--- config.mk ---
export PLATFORM = asap7
export DESIGN_NAME = dcpu16_arb
export DESIGN_NICKNAME = d
export VERILOG_FILES = /design/src/rtl/dcpu16_arb.sv
export SDC_FILE = /design/constraint.sdc
export NUM_CORES = 1
export LEC_CHECK = 0
export ABC_AREA = 1
export BUFFER_PORTS_ARGS = -buffer_cell BUFx4_ASAP7_75t_R
export CAP_MARGIN = 20
export CORE_MARGIN = 1
export CORE_UTILIZATION = 39
export CORNER = BC
export DETAILED_ROUTE_END_ITERATION = 6
export PLACE_DENSITY = 0.88
export SYNTH_ARGS = -nofsm -noshare
export SYNTH_HDL_FRONTEND = slang
export SYNTH_SLANG_ARGS = --single-unit
--- constraint.sdc ---
# times in ps, capacitances in fF
create_clock -name clk -period 210 [get_ports clk]
set_input_delay 21 -clock clk [delete_from_list [all_inputs] [get_ports clk]]
set_output_delay 21 -clock clk [all_outputs]
set_load 2 [all_outputs]
--- src/rtl/dcpu16_arb.sv ---
// dcpu16_arb: two-master (f, g) to one-slave memory bus arbiter.
// Masters are served round-robin, one transaction at a time. The slave ack and
// read data go straight back to the owner. A watchdog ends transactions the
// slave never acknowledges and raises a sticky tmo flag.
//
// Handshake: a master raises x_stb with adr/wre/dto stable and holds it until
// it sees x_ack=1. That ack cycle is the single cycle in which the transfer
// completes and x_dti is valid. Dropping x_stb before the ack aborts the
// request. A stb still high in the cycle after the ack is a new request.
// The slave side follows the same rules on m_stb/m_ack.
module dcpu16_arb #(
    parameter int unsigned TMO = 255
) (
    input  logic        clk,
    input  logic        rst,
    input  logic [15:0] f_adr,
    input  logic        f_stb,
    input  logic        f_wre,
    input  logic [15:0] f_dto,
    output logic [15:0] f_dti,
    output logic        f_ack,
    input  logic [15:0] g_adr,
    input  logic        g_stb,
    input  logic        g_wre,
    input  logic [15:0] g_dto,
    output logic [15:0] g_dti,
    output logic        g_ack,
    output logic [15:0] m_adr,
    output logic        m_stb,
    output logic        m_wre,
    output logic [15:0] m_dto,
    input  logic [15:0] m_dti,
    input  logic        m_ack,
    output logic [1:0]  gnt,
    output logic        tmo,
    input  logic        tmo_clr
);

    typedef enum logic [1:0] {
        IDLE = 2'd0,
        BUSF = 2'd1,
        BUSG = 2'd2
    } state_t;

    localparam logic [7:0] TMO_CNT = 8'(TMO);

    state_t     state;
    logic       last;      // last-served master: 0 = f, 1 = g
    logic [7:0] cnt;       // cycles of the current ownership without an ack
    logic       own_stb;
    logic       wd;        // watchdog fires this cycle

    // gnt is a direct view of the FSM state, so it doubles as the state probe.
    assign gnt = {state == BUSG, state == BUSF};

    // Owner's strobe and the watchdog condition. A real ack in the limit
    // cycle wins, and a dropped strobe is an abort rather than a timeout.
    always_comb begin
        own_stb = 1'b0;
        if (state == BUSF) begin
            own_stb = f_stb;
        end else if (state == BUSG) begin
            own_stb = g_stb;
        end
        wd = (state != IDLE) && own_stb && (cnt == TMO_CNT) && !m_ack;
    end

    // Arbitration FSM, round-robin pointer, watchdog counter and sticky flag.
    always_ff @(posedge clk) begin
        if (rst) begin
            state <= IDLE;
            last  <= 1'b1;
            cnt   <= 8'd0;
            tmo   <= 1'b0;
        end else begin
            if (wd) begin
                tmo <= 1'b1;
            end else if (tmo_clr) begin
                tmo <= 1'b0;
            end
            case (state)
                IDLE: begin
                    cnt <= 8'd0;
                    if (f_stb && (!g_stb || last)) begin
                        state <= BUSF;
                    end else if (g_stb) begin
                        state <= BUSG;
                    end
                end
                BUSF: begin
                    if (m_ack || wd) begin
                        last  <= 1'b0;
                        cnt   <= 8'd0;
                        state <= g_stb ? BUSG : IDLE;
                    end else if (!f_stb) begin
                        cnt   <= 8'd0;
                        state <= IDLE;
                    end else begin
                        cnt <= cnt + 8'd1;
                    end
                end
                BUSG: begin
                    if (m_ack || wd) begin
                        last  <= 1'b1;
                        cnt   <= 8'd0;
                        state <= f_stb ? BUSF : IDLE;
                    end else if (!g_stb) begin
                        cnt   <= 8'd0;
                        state <= IDLE;
                    end else begin
                        cnt <= cnt + 8'd1;
                    end
                end
                default: begin
                    cnt   <= 8'd0;
                    state <= IDLE;
                end
            endcase
        end
    end

    // Bus mux: the owner drives the slave and receives the ack; the watchdog
    // supplies a fake ack with zero data and withdraws the slave strobe.
    always_comb begin
        m_adr = 16'h0000;
        m_stb = 1'b0;
        m_wre = 1'b0;
        m_dto = 16'h0000;
        f_ack = 1'b0;
        g_ack = 1'b0;
        f_dti = m_dti;
        g_dti = m_dti;
        case (state)
            BUSF: begin
                m_adr = f_adr;
                m_wre = f_wre;
                m_dto = f_dto;
                m_stb = f_stb && !wd;
                f_ack = m_ack || wd;
                if (wd) begin
                    f_dti = 16'h0000;
                end
            end
            BUSG: begin
                m_adr = g_adr;
                m_wre = g_wre;
                m_dto = g_dto;
                m_stb = g_stb && !wd;
                g_ack = m_ack || wd;
                if (wd) begin
                    g_dti = 16'h0000;
                end
            end
            default: begin
            end
        endcase
    end

endmodule

==> out/results.txt, run 1 <==
Core Footprint - 50.4 µm²
Clock Path Buffers - 2
total grt overflow - 0
Multi-input gate area - 14.6 µm²
Worst slew margin - 81.9%
Finished Layout Cells - 415
Worst Path Max Fanout - 8
worst skew pair latency - 32 ps
DR vias/cell - 6.20
synth warn - 1
status - complete, but fails checks
drt total wl - 884 µm
Place WS - 6.01 ps
Yosys top cell by area - AO22x1
first-pass GRT wire length - 1270 µm
Fmax - 4660 MHz
Final Hold Viols - 0
Cells after Synth - 177
Final ANT Viol Nets - 0
dominant cells by area after synthesis - AO22x1 21%, DFFHQNx1 17%, AOI21x1 12%, OA21x2 9.0%, INVx1 5.6%
CP Capture Type - output pin
area grow syn2layout - 108%
clock sink count - 12
RSZ-0062 raised after global routing - true
row count - 26
vias in the first global route - 2,355
Critical-path top delay cell - DFFHQNx2
Psw - 135 µW
register area - 3.53 µm²
Synth Cell Area - 20.3 µm²
Reg clk slew, reported paths - 18 ps
fin crit share - 102%
Peak VDD IR - 2.51 mV
DPL Wire Length - 667 µm
crit start category - flop
H-Tree Level Count - 1
CTS root buffer - BUFx2
Bufs and invs on worst path - 3
Power per Cell Area - 9850 nW/µm²
GRT Overall Usage - 11.9%
synthesis-stage register bit count - 12
Die ar. - 84.9 µm²
Num CTS Buffers - 3
Seq/Total Area, Yosys - 17.2%
final RePlAce weighted congestion - 0.583
Die Height - 9.22 µm
final setup vio count - 40
routed len/inst - 2.13 µm
placed insts - 388
residual DRC count - 0
Leakage - 0.0290 µW
ant diodes - 0
Pins Over Slew Limit - 0
Gate power share - 63.1%
Vias - 2,574
clock power share - 15.0%
Cell Chain, Critical Path - INVx3 > NAND3x1 > NAND2x2 > AND3x4 > BUFx6f > AOI21x1 > BUFx4f
crit path time final - 214 ps
Clock Skews - 1.88 ps
CP required - 189 ps
violated checks - setup timing
CTS tree - done
Pre-Repair DR Iteration Count - 3
final core utilization - 83.9%
Sw Ratio - 32.5%
largest net degree at the start of global routing - 46
Initial Util - 40.3%
Setup Crit Path Kind - reg -> out
Syn Nets - 265
share of the synthesized area in the top cell type - 21.3%
PortBufs - 158
CP top delay family - simple AND/OR/NAND/NOR gates
Worst Tran Pin Value - 57.9 ps
Final nets - 452
setup_tns - -84.5 ps
IO Pins - 159
max cap viols - 0
Cell Int Power - 281 µW
Hold Path Class - in -> reg
FF-to-FF setup slack - 30 ps
syn_area_per_cell - 0.115 µm²
worst setup margin - -4.46 ps
number of distinct library cells after synthesis - 28
Crit path largest cell delay - 51 ps
fraction of layout instances using a drive strength above 1 - 66.4%
FILL cells - 235
Initial DRC Count - 8
Critical Path AT - 193 ps
Die Span X - 9.22 µm
Tot Pwr - 417 µW
register share of total power - 21.9%
routing by layer:
metal	global-route usage, %	vias up	wire length [µm]
M6	0	0	0
M3	22.6	235	379
M2	23.0	1249	282
M4	6.09	104	131
M7	0	-	0
M1	-	986	-
M5	6.81	0	91
worst paths after layout:
kind                              start                    end  cells after the start
hold / removal                    g_stb  state[1]$_SDFFE_PP0P_                      3
setup reg to reg  state[1]$_SDFFE_PP0P_      cnt[2]$_SDFF_PP0_                      6
hold reg to reg       cnt[5]$_SDFF_PP0_      cnt[5]$_SDFF_PP0_                      2
setup / recovery  state[1]$_SDFFE_PP0P_              g_dti[14]                      7
final cells by class:
cell class	count	share of cell area (%)
multi-input combinational	123	34.5
timing repair buffer	192	48.8
tap	52	3.58
clock buffer	4	0.793
inverter	30	3.58
sequential	12	8.34
timing repair inverter	2	0.345
power groups by stage:
| stage | clock network, µW | registers [µW] | logic [µW] |
|---|---|---|---|
| 3_5_place_dp | 0 | 94.6 | 227 |
| 5_1_grt | 67.0 | 91.3 | 271 |
| 6_report | 62.5 | 91.4 | 263 |
| 3_3_place_gp | 0 | 94.5 | 225 |
| 4_1_cts | 61.5 | 91.4 | 241 |
| 2_1_floorplan | 0 | 95.0 | 92.3 |
placed cells by master, fill, tap and decap left out, types with 3 or more instances in the layout:
cell type and count:
AND4x1 4, AO22x1 32, AOI21x1 21, BUFx2 4, BUFx3 22, BUFx4 120
BUFx4f 32, BUFx6f 16, DFFHQNx1 10, INVx1 26, NAND2x1 7, NAND2x2 6
NAND3x1 3, NOR2x1 11, NOR2x2 3, OA21x2 18, OAI21x1 4
metrics by stage:
step / hold slack (ps) / instance area [µm²]
floorplan: 15.7 / 20.3
global placement: 33.8 / 38.1
detailed placement: 34.2 / 38.1
CTS: 1.29 / 40.3
global route: 9.24 / 42.3
finish: 10.5 / 42.3
Yosys cell counts:
cell type  count
AOI21x1       21
AO21x1         2
INVx2          1
INVx1         26
AO22x1        33
DFFHQNx1      12
OR2x2          1
OA21x2        18
NOR2x2         1
NAND3x1        3
INVx8          1
AND4x1         4
AND2x2         2
OAI21x1        4
NOR3x1         1
BUFx6f         1
XOR2x2         2
NAND2x2        2
INVx4          1
XNOR2x2        2
AND3x4         1
BUFx12f        1
BUFx2          9
INVx3          1
NOR2x1        13
NAND2x1       11
AND3x1         2
BUFx4f         1
sequential cells by signal, indices dropped and copies added, names as in the netlist:
name   cells
cnt        8
last       1
state      2
tmo        1
cell families (layout without fill, tap and decap cells):
group | after synthesis | count (layout) | synth area share, %
DFF | 12 | 12 | 17.2
and+or+nand+nor | 41 | 41 | 20.8
AOI/OAI and AO/OA | 78 | 78 | 45.6
xor gates and xnor gates | 4 | 4 | 3.16
buffers and inverters | 42 | 228 | 13.2
tightest hold or removal path, stage by stage:
cell	delay, ps
BUFx4	18
OAI21x1	7
AOI21x1	6
what timing repair did:
action | in CTS | in global routing
endpoints found under the setup margin | 68 | 66
resized for setup | 54 | 27
hold endpoints to repair | 0 | 2
gates cloned | 3 | 5
pin swaps | 4 | 4
setup buffers | 6 | 8
hold buffers | 0 | 1
Power figures use the tool's default switching activity.
==> inputs of run 2 (changes only) <==
CORE_UTILIZATION = 35   (was 39)
PLACE_DENSITY = 0.84   (was 0.88)
SLEW_MARGIN = 40   (was not set)
clock period = 180 ps   (was 210 ps; I/O delays follow)
==> run 2 against run 1 <==
The run still ends with setup timing unresolved. Total power is 17% higher. Clock power is 16% higher. Non-clock buffer count is 4 higher. Critical endpoint unchanged. Largest cell class unchanged.
==> out/results.txt, run 2 (synthesis gave the netlist of run 1 again) <==
setup_tns - -2188 ps
Place WS - 1.35 ps
GRT Overall Usage - 10.5%
final core utilization - 78.6%
commonest non-fill, non-tap cell in the layout - BUFx4
Critical Path AT - 197 ps
Initial Util - 36.9%
Largest regs - cnt: 8 flops, state: 2 flops
Leakage - 0.0306 µW
fin crit share - 119%
DR vias/cell - 6.00
final setup vio count - 77
CTS tree - done
crit path time final - 215 ps
Largest register FFs - 8
Biggest register - cnt
Pins Over Slew Limit - 0
first-pass GRT wire length - 1200 µm
Die ar. - 92.5 µm²
IO Pins - 159
Power per Cell Area - 11,200 nW/µm²
top library cells by usage in the layout, fill and taps aside - 124 x BUFx4, 33 x AO22x1, 29 x BUFx6f
Fmax - 4650 MHz
Worst Path Max Fanout - 5
Setup Crit Path Kind - reg -> out
CP required - 162 ps
CTS root buffer - BUFx2
Finished Layout Cells - 420
Num CTS Buffers - 3
fraction of layout instances using a drive strength above 1 - 66.1%
vias in the first global route - 2,437
Die Span X - 9.62 µm
FILL cells - 277
drt total wl - 841 µm
Die Height - 9.62 µm
Core Footprint - 55.1 µm²
CP Capture Type - output pin
Pre-Repair DR Iteration Count - 3
RSZ-0062 raised after global routing - true
area grow syn2layout - 113%
Vias - 2,518
crit start category - flop
DPL Wire Length - 680 µm
ant diodes - 0
placed insts - 403
Final ANT Viol Nets - 0
routed len/inst - 2.00 µm
max cap viols - 0
Peak VDD IR - 3.70 mV
largest net degree at the start of global routing - 25
final RePlAce weighted congestion - 0.586
violated checks - setup timing
Final Hold Viols - 0
clock sink count - 12
Reg clk slew, reported paths - 18 ps
status - complete, but fails checks
Initial DRC Count - 14
Final nets - 455
Clock Skews - 1.95 ps
worst skew pair latency - 31 ps
PortBufs - 158
residual DRC count - 0
worst setup margin - -34.9 ps
Worst slew margin - 88.9%
Hold Path Class - in -> reg
H-Tree Level Count - 1
Worst Tran Pin Value - 35.5 ps
total grt overflow - 0
Clock Path Buffers - 2
row count - 27
## run 2: repair_timing
action / CTS / global route
hold buffers: 1 / 0
endpoints found under the setup margin: 70 / 77
endpoints found under the hold margin: 2 / 0
gates resized for setup: 70 / 6
setup buffers: 4 / 2
pin swaps: 3 / 3
cloned: 5 / 1
## run 2: final cells by class
class	instances	area (µm²)	share of cell area, %
clock buffers	4	0.335	0.774
inverters	30	1.53	3.54
multi-input cells	123	14.6	33.6
flip-flops and latches	12	3.53	8.15
well taps	54	1.57	3.64
repair buffers	196	21.7	50.0
repair inverters	1	0.117	0.269
## run 2: stage by stage
stage	cell area, µm²	total power, µW	hold slack, ps
after floorplan	20.3	219	14.0
after global placement	39.6	381	32.8
after detailed placement	39.6	384	32.8
after CTS	42.9	482	8.08
after global routing	43.3	501	8.15
final	43.3	486	8.99
## run 2: where the power goes
part           internal, µW  switching, µW  total [µW]
Combinational           190            117         307
Clock                  35.8           36.4        72.2
Sequential              103           3.30         107
Total                   330            157         486
## run 2: path summary, 6_finish.rpt
check / from / end / slack (ps) / depth (start not counted)
min: g_stb / state[1]$_SDFFE_PP0P_ / 9 / 3
min reg2reg: cnt[5]$_SDFF_PP0_ / cnt[5]$_SDFF_PP0_ / 46 / 2
max: state[0]$_SDFFE_PP0P_ / g_dti[14] / -35 / 8
max reg2reg: state[0]$_SDFFE_PP0P_ / cnt[5]$_SDFF_PP0_ / -13 / 7
## run 2: routing by layer
layer / vias up / share of wire, % / wire length, µm / global-route usage [%]
M1: 990 / - / - / -
M2: 1221 / 33 / 281 / 21.5
M3: 214 / 43 / 360 / 21.0
M4: 93 / 14 / 119 / 4.79
M5: 0 / 9.5 / 80 / 4.05
M6: 0 / 0 / 0 / 0
M7: - / 0 / 0 / 0
## run 2: worst max-delay path: stages (launching register included)
cell	delay, ps
DFFHQNx2	55
INVx4	11
NAND3x2	9
NAND2x2	8
AND3x1	20
BUFx6f	20
BUFx6f	17
AOI21x1	8
BUFx4f	15
==> inputs of run 3 (changes only) <==
CTS_BUF_LIST = BUFx8_ASAP7_75t_R   (was not set)
==> run 3 against run 2 <==
The flow still finishes with violations (setup timing). Register-to-register slack improved by 14 ps. Clock power rose by 91%. Clock skew fell by 0.85 ps. Maximum frequency barely moved. Count of clock-buffer cells in the layout did not move. Combinational power barely moved. Critical path type unchanged. Largest power group unchanged.
==> out/results.txt, run 3 (synthesis gave the netlist of run 1 again) <==
crit start category - flop
PortBufs - 158
IO Pins - 159
Die Height - 9.62 µm
Vias - 2,563
Hold Path Class - in -> reg
residual DRC count - 0
CP required - 162 ps
Psw - 158 µW
Cell Chain, Critical Path - INVx4 > NAND3x2 > NAND2x2 > AND3x1 > BUFx6f > INVx6 > OA21x2 > BUFx6f
Setup Crit Path Kind - reg -> out
Sw Ratio - 28.7%
ant diodes - 0
Crit path largest cell delay - 53 ps
crit path time final - 215 ps
Largest regs - cnt: 8 flops, state: 2 flops
total grt overflow - 0
placed insts - 403
clock power share - 25.1%
Peak VDD IR - 4.83 mV
clock sink count - 12
Bufs and invs on worst path - 4
routed wl M4 - 120 µm
Initial DRC Count - 26
Clock Skews - 1.10 ps
Die ar. - 92.5 µm²
Pins Over Slew Limit - 0
register share of total power - 19.6%
top library cells by usage in the layout, fill and taps aside - 124 x BUFx4, 32 x AO22x1, 28 x BUFx6f
Clock Path Buffers - 2
Layout Cell Area excl Fill - 43.6 µm²
status - complete, but fails checks
Leakage - 0.0309 µW
Critical Path AT - 197 ps
Biggest register - cnt
CTS root buffer - BUFx8
worst skew pair latency - 33 ps
Final nets - 454
area grow syn2layout - 114%
Core Footprint - 55.1 µm²
max cap viols - 0
Worst Tran Pin Value - 37.2 ps
commonest non-fill, non-tap cell in the layout - BUFx4
row count - 27
most used cell, CP - BUFx6f
Cell Int Power - 393 µW
largest net degree at the start of global routing - 25
Worst slew margin - 88.4%
Num CTS Buffers - 3
fin crit share - 119%
Cell Area, Placed - 39.6 µm²
Critical-path top delay cell - DFFHQNx2
CP top delay family - flip-flops
Pre-Repair DR Iteration Count - 3
Gate power share - 55.3%
Largest register FFs - 8
first-pass GRT wire length - 1230 µm
H-Tree Level Count - 1
DPL Wire Length - 680 µm
violated checks - setup timing
DR WL M3 - 369 µm
routed len/inst - 2.04 µm
Finished Layout Cells - 419
GRT Overall Usage - 10.7%
Final Hold Viols - 0
M2 WL - 285 µm
final setup vio count - 69
RSZ-0062 raised after global routing - true
fraction of layout instances using a drive strength above 1 - 66.3%
Die Span X - 9.62 µm
Final ANT Viol Nets - 0
CTS tree - done
CP Capture Type - output pin
drt total wl - 855 µm
final RePlAce weighted congestion - 0.586
Place WS - 1.35 ps
Initial Util - 36.9%
Power per Cell Area - 12,600 nW/µm²
Min Hold Slack - 8.40 ps
Worst Path Max Fanout - 8
vias in the first global route - 2,453
DR vias/cell - 6.12
worst setup margin - -34.7 ps
Reg clk slew, reported paths - 9 ps
Fmax - 4660 MHz
==> run 3: final timing paths <==
| kind | start | end | slack [ps] | depth (start not counted) |
|---|---|---|---|---|
| setup reg to reg | state[0]$_SDFFE_PP0P_ | cnt[5]$_SDFF_PP0_ | 1 | 6 |
| hold reg to reg | cnt[5]$_SDFF_PP0_ | cnt[5]$_SDFF_PP0_ | 46 | 2 |
| setup / recovery | state[0]$_SDFFE_PP0P_ | f_dti[2] | -35 | 8 |
| hold / removal | g_stb | state[1]$_SDFFE_PP0P_ | 8 | 3 |
==> run 3: power by group through the flow <==
stage / sequential, µW / combinational (µW) / clock [µW]
finish: 108 / 305 / 138
global route: 108 / 315 / 143
CTS: 108 / 301 / 139
detailed placement: 110 / 273 / 0
global placement: 110 / 271 / 0
floorplan: 111 / 108 / 0
==> run 3: per-layer routing <==
| layer | vias up | part of all wire, % | track usage [%] |
|---|---|---|---|
| M1 | 988 | - | - |
| M2 | 1270 | 33 | 22.0 |
| M3 | 214 | 43 | 21.5 |
| M4 | 91 | 14 | 4.88 |
| M5 | 0 | 9.2 | 3.76 |
| M6 | 0 | 0 | 0 |
| M7 | - | 0 | 0 |
==> run 3: cell type report <==
class                      count  area [µm²]
timing repair inverter         1       0.117
fill                         273        11.6
clock buffer                   4       0.700
timing repair buffer         195        21.5
tap                           54        1.57
sequential                    12        3.53
inverter                      30        1.53
multi-input combinational    123        14.6
==> run 3: stage by stage <==
stage                     setup TNS, ps  total power (µW)  util (%)
final                             -2045               551      79.0
after global routing              -2330               566      79.0
after CTS                         -1964               548      78.6
after detailed placement              0               384      71.9
after global placement                0               381      71.9
after floorplan                   -21.2               219         -
==> run 3: worst reg2reg max path: stages, from the launching register on <==
cell	delay [ps]
DFFHQNx2	53
BUFx3	22
NOR2x2	16
BUFx6f	19
BUFx6f	13
OA21x2	22
AND4x1	25
==> run 3: timing repair <==
action,4_1_cts,5_1_grt
pin swaps,4,2
setup endpoints to repair,70,77
hold buffers,1,0
setup buffers,5,1
resized for setup,70,7
gates cloned,5,0
hold endpoints to repair,2,0
